`config.mk`:
```
export PLATFORM = ihp-sg13g2
export DESIGN_NAME = fib_exec_sequencer
export DESIGN_NICKNAME = d
export VERILOG_FILES = /design/src/rtl/fib_exec_sequencer.sv
export SDC_FILE = /design/constraint.sdc
export NUM_CORES = 1
export LEC_CHECK = 0
export BUFFER_PORTS_ARGS = -buffer_cell sg13g2_buf_2
export CAP_MARGIN = 25
export CORE_MARGIN = 20
export CORE_UTILIZATION = 54
export CTS_CLUSTER_SIZE = 8
export DETAILED_ROUTE_END_ITERATION = 16
export HOLD_SLACK_MARGIN = 0.05
export PLACE_DENSITY = 0.81
export SLEW_MARGIN = 15
export SYNTH_ARGS = -nofsm -noshare
export SYNTH_HDL_FRONTEND = slang
export SYNTH_SLANG_ARGS = --single-unit
export TNS_END_PERCENT = 30
```
`constraint.sdc`:
```
create_clock -name clk -period 2.5 [get_ports clk]
set_clock_uncertainty 0.15 [all_clocks]
set_input_delay 0.25 -clock clk [delete_from_list [all_inputs] [get_ports clk]]
set_output_delay 0.25 -clock clk [all_outputs]
set_load 0.02 [all_outputs]
```
`src/rtl/fib_exec_sequencer.sv`:
```
// Control FSM for the Fibonacci datapath: clears/steps it and streams each term MSB-first
// over a valid/ready byte link. Define FIB_SEQ_PACE_EN to insert pace_cycles between terms.
module fib_exec_sequencer #(
  parameter int unsigned bits        = 8,
  parameter int unsigned pace_cycles = 50_000_000
) (
  input  logic            clk,
  input  logic            rst,
  input  logic            cmd_valid,
  input  logic [7:0]      cmd_data,
  output logic            cmd_ready,
  input  logic            abort,
  output logic            dp_clear,
  output logic            dp_step,
  input  logic [bits-1:0] dp_value,
  input  logic            dp_ovf,
  output logic            tx_valid,
  output logic [7:0]      tx_data,
  input  logic            tx_ready,
  output logic [bits-1:0] Ro,
  output logic [7:0]      term_idx,
  output logic            busy,
  output logic            done,
  output logic            ovf_err
);

  localparam int unsigned NBYTES = (bits + 7) / 8;
  localparam int unsigned SW     = 8 * NBYTES;
  localparam int unsigned BCW    = $clog2(NBYTES + 1);

  localparam logic [2:0] StIdle   = 3'd0;
  localparam logic [2:0] StClear  = 3'd1;
  localparam logic [2:0] StSettle = 3'd2;
  localparam logic [2:0] StLatch  = 3'd3;
  localparam logic [2:0] StSend   = 3'd4;
  localparam logic [2:0] StPace   = 3'd5;
  localparam logic [2:0] StStep   = 3'd6;
  localparam logic [2:0] StDone   = 3'd7;

  logic [2:0]      state_q, state_d;
  logic [7:0]      remaining_q, remaining_d;
  logic [7:0]      term_idx_q, term_idx_d;
  logic            ovf_err_q, ovf_err_d;
  logic [bits-1:0] ro_q, ro_d;
  logic [SW-1:0]   shreg_q, shreg_d;
  logic [BCW-1:0]  byte_cnt_q, byte_cnt_d;

`ifdef FIB_SEQ_PACE_EN
  logic [31:0]     pace_cnt_q, pace_cnt_d;
`else
  logic            unused_pace;
  assign unused_pace = ^32'(pace_cycles);
`endif

  always_comb begin
    state_d     = state_q;
    remaining_d = remaining_q;
    term_idx_d  = term_idx_q;
    ovf_err_d   = ovf_err_q;
    ro_d        = ro_q;
    shreg_d     = shreg_q;
    byte_cnt_d  = byte_cnt_q;
`ifdef FIB_SEQ_PACE_EN
    pace_cnt_d  = pace_cnt_q;
`endif

    case (state_q)
      StIdle: begin
        if (cmd_valid) begin
          remaining_d = cmd_data;
          term_idx_d  = 8'd0;
          ovf_err_d   = 1'b0;
          state_d     = (cmd_data == 8'd0) ? StDone : StClear;
        end
      end
      StClear:  state_d = StSettle;
      StStep:   state_d = StSettle;
      StSettle: state_d = StLatch;
      StLatch: begin
        ro_d                = dp_value;
        shreg_d             = '0;
        shreg_d[bits-1:0]   = dp_value;
        byte_cnt_d          = BCW'(NBYTES);
        if (term_idx_q != 8'hff) term_idx_d = term_idx_q + 8'd1;
        state_d             = StSend;
      end
      StSend: begin
        if (tx_ready) begin
          shreg_d    = shreg_q << 8;
          byte_cnt_d = byte_cnt_q - BCW'(1);
          if (byte_cnt_q == BCW'(1)) begin
            remaining_d = remaining_q - 8'd1;
            if (remaining_q == 8'd1) begin
              state_d = StDone;
            end else if (dp_ovf) begin
              ovf_err_d = 1'b1;
              state_d   = StDone;
            end else begin
`ifdef FIB_SEQ_PACE_EN
              pace_cnt_d = '0;
              state_d    = StPace;
`else
              state_d    = StStep;
`endif
            end
          end
        end
      end
      StPace: begin
`ifdef FIB_SEQ_PACE_EN
        if (pace_cnt_q == 32'(pace_cycles - 1)) begin
          state_d = StStep;
        end else begin
          pace_cnt_d = pace_cnt_q + 32'd1;
        end
`else
        state_d = StStep;
`endif
      end
      StDone:  state_d = StIdle;
      default: state_d = StIdle;
    endcase

    // Abort wins over the normal transition but keeps a byte handshaken in the same cycle.
    if (abort && (state_q != StIdle) && (state_q != StDone)) state_d = StDone;
  end

  always_ff @(posedge clk) begin
    if (rst) begin
      state_q     <= StIdle;
      remaining_q <= 8'd0;
      term_idx_q  <= 8'd0;
      ovf_err_q   <= 1'b0;
      ro_q        <= '0;
      shreg_q     <= '0;
      byte_cnt_q  <= '0;
`ifdef FIB_SEQ_PACE_EN
      pace_cnt_q  <= '0;
`endif
    end else begin
      state_q     <= state_d;
      remaining_q <= remaining_d;
      term_idx_q  <= term_idx_d;
      ovf_err_q   <= ovf_err_d;
      ro_q        <= ro_d;
      shreg_q     <= shreg_d;
      byte_cnt_q  <= byte_cnt_d;
`ifdef FIB_SEQ_PACE_EN
      pace_cnt_q  <= pace_cnt_d;
`endif
    end
  end

  assign cmd_ready = (state_q == StIdle);
  assign busy      = (state_q != StIdle);
  assign dp_clear  = (state_q == StClear);
  assign dp_step   = (state_q == StStep);
  assign tx_valid  = (state_q == StSend);
  assign done      = (state_q == StDone);
  assign tx_data   = shreg_q[SW-1 -: 8];
  assign Ro        = ro_q;
  assign term_idx  = term_idx_q;
  assign ovf_err   = ovf_err_q;

endmodule

```
==> metrics.cfg, run 1 <==
[synth]
synth-xor-area-share_pct=0.383
synthDominantCellAreaShare_pct=47.8
ys_seq_elements=37
ys_warn_count=1
synthCells=236
synthMuxAreaShare_pct=0.479
synth_cell_types=35
synth-simple-area-share_pct=23.0
yosysTopAreaCell=dfrbpq_1
synth_comb_area_leader=simple AND/OR/NAND/NOR gates
synth_compound_area_share_pct=20.4
synth_area_leaders=dfrbpq_1 (48%), a21oi_1 (8.4%), nand2_1 (5.2%)
syn_area_um2=3790
syn_area_per_cell_um2=16.1
ys_seq_area_share_pct=47.8

[sta]
finalCritPeriodShare_pct=59.6
fin_hold_ws_ns=0.0627
setup_viol=0
fmax_mhz=671
rsz0062_at_grt=false
hold_viol=0
worst_slack_ns=1.01
max_slew_margin_pct=89.0
finalCriticalPeriod_ns=1.49
slew_violations=0
setup_tns_ns=0
drv_fanout=0
worst_pin_slew_ns=0.276

[floorplan]
core_area_um2=6630
rows=21
die_width_um=124
n_tap_cell=0
start_util_pct=57.2
die_area_um2=15300
io_pins=53
die_y_um=124

[grt]
grt_pass1_vias=1969
grt_max_degree=9
use_metal2_pct=16.8
grt.total_usage_pct=6.76
gr-usage-metal4_pct=0.182
grt_use_metal3_pct=10.9
grt_pass1_wl_um=11800
top_usage_layer=Metal2
antenna_found_initial=0
gr-total-overflow=0

[setup_path]
r2r_cells=6
timing.rr.start=state_q[0]
critPathRequiredTime_ns=2.10
crit_fanout=8
r2r_end=term_idx[4]
end_kind=output port
crit_chain=buf_1 > inv_1 > nor3_1 > buf_2
critPathLaunchType=flip-flop
critical_path_arrival_ns=1.09
reg2reg_slack_ns=1.04
path_buf_inv=3
cpMaxStageDelayCell=dfrbpq_1
crit_path_max_incr_delay_ns=0.26
worstSetupPathType=flip-flop to output port
crit_family=buffers and inverters

[layout]
fin_util_pct=69.6
drive_above_1_share_pct=21.1
nets=363
final_cells=342
final_common_cell=buf_2
most-common-layout-cells=buf_2 (52), dfrbpq_1 (37), tiehi (37)
area_growth_pct=21.7
final_area_um2=4610
antenna_cells=0

[cts]
clockBufferDepth=2
cts_htree_levels=3
path_clk_slew_ns=0.04
cts-root-buf=buf_4
cts_tree=done
numCtsBuffers=9
post_cts_resized=0
hold_buffers=0
cts.sinks=37
cts_setup_buffers=0
clk_latency_ns=0.22

[detailed_routing]
dr.pass1.iters=4
vias=1910
wl_per_cell_um=21.7
routed_wl_um=7410
route.detailed.drc=0
vias_per_cell=5.58
antenna_left=0
drt-initial-drc-count=76

[placement]
numPortBuffers=52
post_dp_cell_area_um2=4430
hpwl_um=5910
place_inst=328
gp_congestion=0.542
pre_cts_ws_ns=1.09

[min_path]
hp-start=dp_value[7]
worstHoldPathCells=3
hold_end=Ro[7]
hp-class=input port to flip-flop

[power_and_ir_drop]
power.static_leakage_nw=144
p_per_area_nw_per_um2=347
finalPower_mw=1.60
ir_drop_mv=5.78

[status]
status=complete, no violations

[flow_run]
max_cap_violations=0

## registers in the layout (all words and copies together) (netlist names)
signal / cells
Ro: 8
byte_cnt_q: 1
ovf_err: 1
remaining_q: 8
state_q: 3
term_idx: 8
tx_data: 8
## metal layers
metal | part of all wire [%] | routed length [µm]
Metal4 | 2.6 | 193
Metal3 | 45 | 3350
Metal5 | 0 | 0
Metal2 | 52 | 3860
## worst max path at each step
stage / start / endpoint / slack, ns / cells past startpoint
2_1_floorplan: state_q[0] / state_q[1] / 1.32 / 6
3_3_place_gp: rst / Ro[2] / 1.11 / 6
3_5_place_dp: state_q[0] / term_idx[4] / 1.09 / 6
4_1_cts: state_q[2] / dp_step / 1.00 / 4
5_1_grt: state_q[2] / dp_step / 0.90 / 4
6_report: state_q[2] / dp_step / 1.01 / 4
## power by group
group          switching (mW)  total, mW  internal [mW]
sequential             0.0440      0.940          0.896
combinational           0.247      0.390          0.144
clock                   0.135      0.271          0.135
## synthesized netlist by cell type (all sizes together)
| library cell | count |
|---|---|
| a21oi | 37 |
| dfrbpq | 37 |
| nand2 | 27 |
| o21ai | 19 |
| nand3 | 17 |
| inv | 14 |
| buf | 13 |
| a21o | 12 |
| nor3 | 10 |
| nand4 | 7 |
| nor2 | 7 |
| nand2b | 6 |
| or2 | 5 |
| a221oi | 4 |
| a22oi | 4 |
| nor4 | 4 |
| and3 | 3 |
| and4 | 2 |
| nand3b | 2 |
| nor2b | 2 |
| and2 | 1 |
| mux2 | 1 |
| tiehi | 1 |
| xor2 | 1 |
## worst reg2reg max path: stages, from the launching register on
cell and delay, ns:
dfrbpq_1 0.21, buf_1 0.17, nand3b_1 0.23, buf_1 0.18
a21o_2 0.18, a21o_1 0.12, a21o_1 0.11
## cell families after synthesis
family / after synthesis
buf+inv: 27
simple gates: 93
xor+xnor: 1
other cells: 1
flops: 37
compound gates: 76
mux: 1
## area by class of cell
| type | instances | area [µm²] |
|---|---|---|
| clock inverter | 3 | 16.3 |
| fill | 344 | 2020 |
| multi-input combinational | 171 | 1680 |
| sequential | 37 | 1810 |
| inverter | 14 | 78.0 |
| timing repair buffer | 71 | 628 |
| tie | 37 | 269 |
| clock buffer | 9 | 131 |
(Power assumes the default switching activity.)
==> inputs of run 2 (changes only) <==
--- a/config.mk
+++ b/config.mk
@@ -5,6 +5,7 @@
 export SDC_FILE = /design/constraint.sdc
 export NUM_CORES = 1
 export LEC_CHECK = 0
+export ABC_AREA = 1
 export BUFFER_PORTS_ARGS = -buffer_cell sg13g2_buf_2
 export CAP_MARGIN = 25
 export CORE_MARGIN = 20
==> constraint.sdc (replaced) <==
create_clock -name clk -period 1.6 [get_ports clk]
set_clock_uncertainty 0.15 [all_clocks]
set_input_delay 0.16 -clock clk [delete_from_list [all_inputs] [get_ports clk]]
set_output_delay 0.16 -clock clk [all_outputs]
set_load 0.02 [all_outputs]
==> run 2 against run 1 <==
Net effect:
- critical path depth grew 3
- flip-flop and latch count unchanged
- combinational power increased to 2.9 times the previous value
- cell count rose by 8.5%
- worst setup slack got worse by 0.86 ns
- routed wire length decreased by 2.0%
- non-clock buffer count rose by 7
- hold slack improved by 0.010 ns
- global-route usage increased by 0.52 points
- core utilization increased by 7.0 points
- highest routed layer unchanged
==> metrics.cfg, run 2 <==
[status]
status=complete, no violations  ; unchanged

[cts]
path_clk_slew_ns=0.04  ; about the same
clk_latency_ns=0.22  ; about the same
cts.sinks=37  ; unchanged
hold_buffers=10  ; was 0
cts-root-buf=buf_4  ; unchanged
numCtsBuffers=9  ; unchanged
cts_htree_levels=3  ; unchanged
cts_setup_buffers=0  ; unchanged
clockBufferDepth=2  ; unchanged
post_cts_resized=0  ; unchanged
cts_tree=done  ; unchanged

[synth]
synthDominantCellAreaShare_pct=50.4  ; was 47.8%
ys_seq_area_share_pct=50.4  ; was 47.8%
yosys.cell_count.top_type=nand2_1  ; was dfrbpq_1
yosys-top-cells-count=nand2_1 (61), a21oi_1 (38), dfrbpq_1 (37)  ; was dfrbpq_1 (37), a21oi_1 (35), nand2_1 (27)
ys_warn_count=1  ; unchanged
synth_area_leaders=dfrbpq_1 (50%), nand2_1 (12%), a21oi_1 (9.6%)  ; was dfrbpq_1 (48%), a21oi_1 (8.4%), nand2_1 (5.2%)
syn_area_um2=3600  ; was 3790 µm²
synth_cell_types=26  ; was 35
yosysTopAreaCell=dfrbpq_1  ; unchanged
synthCells=251  ; was 236
ys_seq_elements=37  ; unchanged
syn_area_per_cell_um2=14.3  ; was 16.1 µm²
synth_flop_cell=dfrbpq_1  ; unchanged

[min_path]
worstHoldPathCells=4  ; was 3
hold_end=byte_cnt_q  ; was Ro[7]
hp-start=tx_ready  ; was dp_value[7]
hp-class=input port to flip-flop  ; unchanged

[placement]
post_dp_cell_area_um2=4390  ; was 4430 µm²
numPortBuffers=52  ; unchanged
gp_congestion=0.511  ; was 0.542
hpwl_um=5870  ; was 5910 µm

[detailed_routing]
vias=1942  ; was 1,910
route.detailed.drc=0  ; unchanged
drt-initial-drc-count=80  ; was 76
wl_per_cell_um=19.6  ; was 21.7 µm
vias_per_cell=5.23  ; was 5.58
dr.pass1.iters=4  ; unchanged
routed_wl_um=7260  ; was 7410 µm
antenna_left=0  ; unchanged

[grt]
grt_pass1_wl_um=11900  ; was 11,800 µm
grt_max_degree=9  ; unchanged
grt.total_usage_pct=7.28  ; was 6.76%
gr-total-overflow=0  ; unchanged
grt_pass1_vias=2045  ; was 1,969
antenna_found_initial=0  ; unchanged

[layout]
nets=392  ; was 363
antenna_cells=0  ; unchanged
area_growth_pct=30.6  ; was 21.7%
nFillCells=288  ; was 344
most-common-layout-cells=nand2_1 (61), buf_2 (53), a21oi_1 (38)  ; was buf_2 (52), dfrbpq_1 (37), tiehi (37)
drive_above_1_share_pct=19.7  ; was 21.1%
final_common_cell=nand2_1  ; was buf_2
final_area_um2=4700  ; was 4610 µm²

[sta]
setup_tns_ns=0  ; unchanged
drv_fanout=0  ; unchanged
hold_viol=0  ; unchanged
finalCritPeriodShare_pct=90.5
fmax_mhz=691
slew_violations=0  ; unchanged
max_slew_margin_pct=91.4  ; was 89.0%
rsz0062_at_grt=false  ; unchanged
finalCriticalPeriod_ns=1.45
setup_viol=0  ; unchanged
worst_pin_slew_ns=0.215  ; was 0.276 ns

[floorplan]
die_y_um=122  ; was 124 µm
n_tap_cell=0  ; unchanged
io_pins=53  ; unchanged
rows=20  ; was 21
die_width_um=122  ; was 124 µm
die_area_um2=14800  ; was 15,300 µm²
start_util_pct=58.7  ; was 57.2%
core_area_um2=6130  ; was 6630 µm²

[setup_path]
r2r_end=remaining_q[5]  ; was term_idx[4]
r2r_cells=7  ; was 6
timing.rr.start=state_q[2]  ; was state_q[0]
crit_fanout=7  ; was 8
end_kind=flip-flop  ; was output port
critPathRequiredTime_ns=1.54  ; was 2.10 ns
reg2reg_slack_ns=0.15  ; was 1.04 ns
critPathLaunchType=flip-flop  ; unchanged
critical_path_arrival_ns=1.38  ; was 1.09 ns
worstSetupPathType=flip-flop to flip-flop  ; was flip-flop to output port

[power_and_ir_drop]
finalPower_mw=3.21  ; was 1.60 mW
p_per_area_nw_per_um2=683  ; was 347 nW/µm²
power.static_leakage_nw=114  ; was 144 nW
ir_drop_mv=4.65  ; was 5.78 mV

[flow_run]
max_cap_violations=0  ; unchanged

## run 2: changes by cell type in the layout (fill, tap and decap cells not counted), sizes merged, moves of 4 or more
cell	delta
nand2	+37
a21o	-12
inv	+12
nor2	+12
o21ai	-10
dlygate4sd3	+8
nor2b	+6
nand3	-5
or2	-5
a221oi	-4
## run 2: how the worst max path moves through the flow
stage                    start             end  slack [ns]  cells after the start
floorplan           state_q[2]  remaining_q[6]        0.18                      9
CTS                 state_q[2]  remaining_q[5]        0.17                      7
global placement    state_q[2]  remaining_q[5]        0.19                      7
global route        state_q[2]  remaining_q[5]        0.03                      7
detailed placement  state_q[2]  remaining_q[5]        0.18                      7
finish              state_q[2]  remaining_q[5]        0.15                      7
## run 2: cells by family (layout without fill, tap and decap cells)
family	after synthesis	count (layout)	synth area share [%]
simple gates	130	130	30.0
buf+inv	32	116	6.05
flops	37	37	50.4
compound gates	50	50	13.0
xor+xnor	1	1	0.403
other cells	1	37	0.202
## run 2: stage by stage
stage / util [%] / worst slack (ns) / cells / hold slack, ns
2_1_floorplan: - / 0.179 / 287 / 0.123
4_1_cts: 76.6 / 0.169 / 371 / 0.0594
3_5_place_dp: 71.6 / 0.177 / 349 / 0.126
3_3_place_gp: 71.6 / 0.193 / 349 / 0.122
5_1_grt: 76.6 / 0.0260 / 371 / 0.0782
6_report: 76.6 / 0.152 / 371 / 0.0727
## run 2: power breakdown
group	total [mW]	switching [mW]	internal, mW
clock network	0.411	0.200	0.211
logic	1.12	0.696	0.425
registers	1.68	0.119	1.56
## run 2: layout make-up
| cell class | count | area [µm²] | area share [%] |
|---|---|---|---|
| Inverter | 26 | 158 | 3.36 |
| Timing Repair Buffer | 78 | 753 | 16.0 |
| Sequential cell | 37 | 1810 | 38.6 |
| Clock inverter | 3 | 16.3 | 0.347 |
| Multi-Input combinational cell | 181 | 1560 | 33.2 |
| Clock buffer | 9 | 131 | 2.78 |
| Tie cell | 37 | 269 | 5.71 |
## run 2: critical path: stages (launching register included)
cell and delay [ns]:
dfrbpq_1 0.31, inv_8 0.06, nand2_1 0.10, o21ai_1 0.14
nor2b_2 0.18, buf_1 0.18, nand3_1 0.12, a21oi_1 0.08
## run 2: layer usage
layer	share of wire (%)	routed length [µm]	vias to the layer above	global-route usage, %
Metal2	55	3970	856	18.7
Metal3	43	3140	29	11.3
Metal5	0	0	-	0
Metal1	-	-	1057	-
Metal4	2.1	152	0	0
==> inputs of run 3 (changes only) <==
--- a/config.mk
+++ b/config.mk
@@ -6,14 +6,15 @@
 export NUM_CORES = 1
 export LEC_CHECK = 0
 export ABC_AREA = 1
-export BUFFER_PORTS_ARGS = -buffer_cell sg13g2_buf_2
+export BUFFER_PORTS_ARGS = -buffer_cell sg13g2_buf_1
 export CAP_MARGIN = 25
 export CORE_MARGIN = 20
 export CORE_UTILIZATION = 54
 export CTS_CLUSTER_SIZE = 8
 export DETAILED_ROUTE_END_ITERATION = 16
 export HOLD_SLACK_MARGIN = 0.05
-export PLACE_DENSITY = 0.81
+export PLACE_DENSITY = 0.84
+export REMOVE_ABC_BUFFERS = 1
 export SLEW_MARGIN = 15
 export SYNTH_ARGS = -nofsm -noshare
 export SYNTH_HDL_FRONTEND = slang
==> run 3 against run 2 <==
Net effect:
- core utilization down 1.4 points
- sequential power about the same
- critical endpoint is now Ro[3]
- cell count unchanged
- clock power up 3%
- power down 3.1%
- design area down 1.8%
- first-iteration DRC count up 53%
- hold slack worse by 0.0044 ns
- critical path depth down 1
- maximum frequency down 2.8%
- non-clock buffer count unchanged
- count of clock-buffer cells in the layout unchanged
==> metrics.cfg, run 3 (synthesis results as in run 2) <==
[grt]
gr-total-overflow=0  ; unchanged
grt_pass1_wl_um=12500  ; was 11,900 µm
grt.total_usage_pct=7.80  ; was 7.28%
antenna_found_initial=0  ; unchanged
grt_max_degree=9  ; unchanged
grt_pass1_vias=2035  ; was 2,045

[floorplan]
start_util_pct=58.7  ; unchanged
die_area_um2=14800  ; unchanged
die_y_um=122  ; unchanged
io_pins=53  ; unchanged
rows=20  ; unchanged
n_tap_cell=0  ; unchanged
core_area_um2=6130  ; unchanged
die_width_um=122  ; unchanged

[power_and_ir_drop]
p_per_area_nw_per_um2=674  ; was 683 nW/µm²
power.static_leakage_nw=115  ; was 114 nW
ir_drop_mv=5.29  ; was 4.65 mV

[detailed_routing]
route.detailed.drc=0  ; unchanged
dr.pass1.iters=4  ; unchanged
vias_per_cell=5.23  ; about the same
vias=1940  ; was 1,942
routed_wl_um=7650  ; was 7260 µm
wl_per_cell_um=20.6  ; was 19.6 µm
wl_metal3_um=3330  ; was 3140 µm
metal4_length_um=73  ; was 152 µm
metal2Wirelength_um=4240  ; was 3970 µm
antenna_left=0  ; unchanged
drt-initial-drc-count=122  ; was 80
top_layer=Metal4  ; unchanged

[setup_path]
critPathLaunchType=flip-flop  ; unchanged
end_kind=flip-flop  ; unchanged
crit_fanout=6  ; was 7
worstSetupPathType=flip-flop to flip-flop  ; unchanged
critPathRequiredTime_ns=1.56  ; was 1.54 ns
timing.rr.start=state_q[0]  ; was state_q[2]
critical_path_arrival_ns=1.45  ; was 1.38 ns
reg2reg_slack_ns=0.11  ; was 0.15 ns
startpoint=state_q[0]  ; was state_q[2]

[layout]
fin_util_pct=75.3  ; was 76.6%
most-common-layout-cells=buf_1 (66), nand2_1 (61), a21oi_1 (38)  ; was nand2_1 (61), buf_2 (53), a21oi_1 (38)
final_cells=371  ; unchanged
antenna_cells=0  ; unchanged
final_common_cell=buf_1  ; was nand2_1
area_growth_pct=28.3  ; was 30.6%
nets=392  ; unchanged
drive_above_1_share_pct=5.93  ; was 19.7%

[cts]
cts_tree=done  ; unchanged
clockBufferDepth=2  ; unchanged
numCtsBuffers=9  ; unchanged
cts_htree_levels=3  ; unchanged
cts_setup_buffers=0  ; unchanged
cts.sinks=37  ; unchanged
clk_latency_ns=0.23  ; was 0.22 ns
cts-root-buf=buf_4  ; unchanged
path_clk_slew_ns=0.04  ; about the same

[placement]
gp_congestion=0.512  ; was 0.511
place_inst=348  ; was 349
numPortBuffers=52  ; unchanged
hpwl_um=6000  ; was 5870 µm

[sta]
drv_fanout=0  ; unchanged
max_slew_margin_pct=90.5  ; was 91.4%
rsz0062_at_grt=false  ; unchanged
worst_pin_slew_ns=0.238  ; was 0.215 ns
finalCriticalPeriod_ns=1.49  ; was 1.45 ns
fmax_mhz=671  ; was 691 MHz
slew_violations=0  ; unchanged
finalCritPeriodShare_pct=93.1  ; was 90.5%
hold_viol=0  ; unchanged
setup_tns_ns=0  ; unchanged
setup_viol=0  ; unchanged

[status]
status=complete, no violations  ; unchanged

[min_path]
hp-class=input port to flip-flop  ; unchanged
hp-start=abort  ; was tx_ready

[flow_run]
max_cap_violations=0  ; unchanged

-- run 3: cell types whose count changed in the layout (fill, tap and decap cells not counted) --
cell	delta
buf_2	-52
buf_1	+51
dfrbpq_1	-1
dfrbpq_2	+1
dlygate4sd3_1	+1
-- run 3: layout make-up --
class / count / area, µm²
repair buffers: 78 / 668
tie cells: 37 / 269
clock buffers: 9 / 131
multi-input cells: 181 / 1560
flip-flops and latches: 37 / 1810
inverters: 26 / 158
fillers: 299 / 1520
clock inverters: 3 / 16.3
-- run 3: per-stage QoR --
stage          hold WS [ns]  worst slack (ns)  power (mW)  area [µm²]
2_1_floorplan        0.0599             0.193        2.35        3800
3_3_place_gp          0.136             0.148        2.64        4290
3_5_place_dp          0.145             0.161        2.67        4290
4_1_cts              0.0548            0.0745        3.11        4610
5_1_grt              0.0519            0.0121        3.31        4620
6_report             0.0683             0.110        3.11        4620
-- run 3: critical path, stage by stage (launching register included) --
cell and delay, ns:
dfrbpq_1 0.24, nand2_1 0.14, nor2_2 0.16, buf_2 0.15
nand2_1 0.08, a21oi_1 0.08, dlygate4sd3_1 0.37
-- run 3: report_power, final --
| group | internal, mW | switching [mW] |
|---|---|---|
| Sequential | 1.55 | 0.116 |
| Clock | 0.211 | 0.212 |
| Combinational | 0.365 | 0.656 |
| Total | 2.13 | 0.983 |
-- run 3: final timing paths --
check | endpoint | cells after the start
max | Ro[3] | 6
min | state_q[1] | 4
max reg2reg | Ro[3] | 6
min reg2reg | ovf_err | 2
-- run 3: timing repair --
| action | in CTS | in global routing |
|---|---|---|
| hold endpoints to repair | 17 | 0 |
| hold buffers | 11 | 0 |
| gates resized for setup | 0 | 2 |
| setup endpoints to repair | 0 | 3 |
-- run 3: per-layer routing --
layer   up-vias  track usage [%]
Metal5        -                0
Metal3       28             12.1
Metal4        0                0
Metal1     1060                -
Metal2      852             20.0
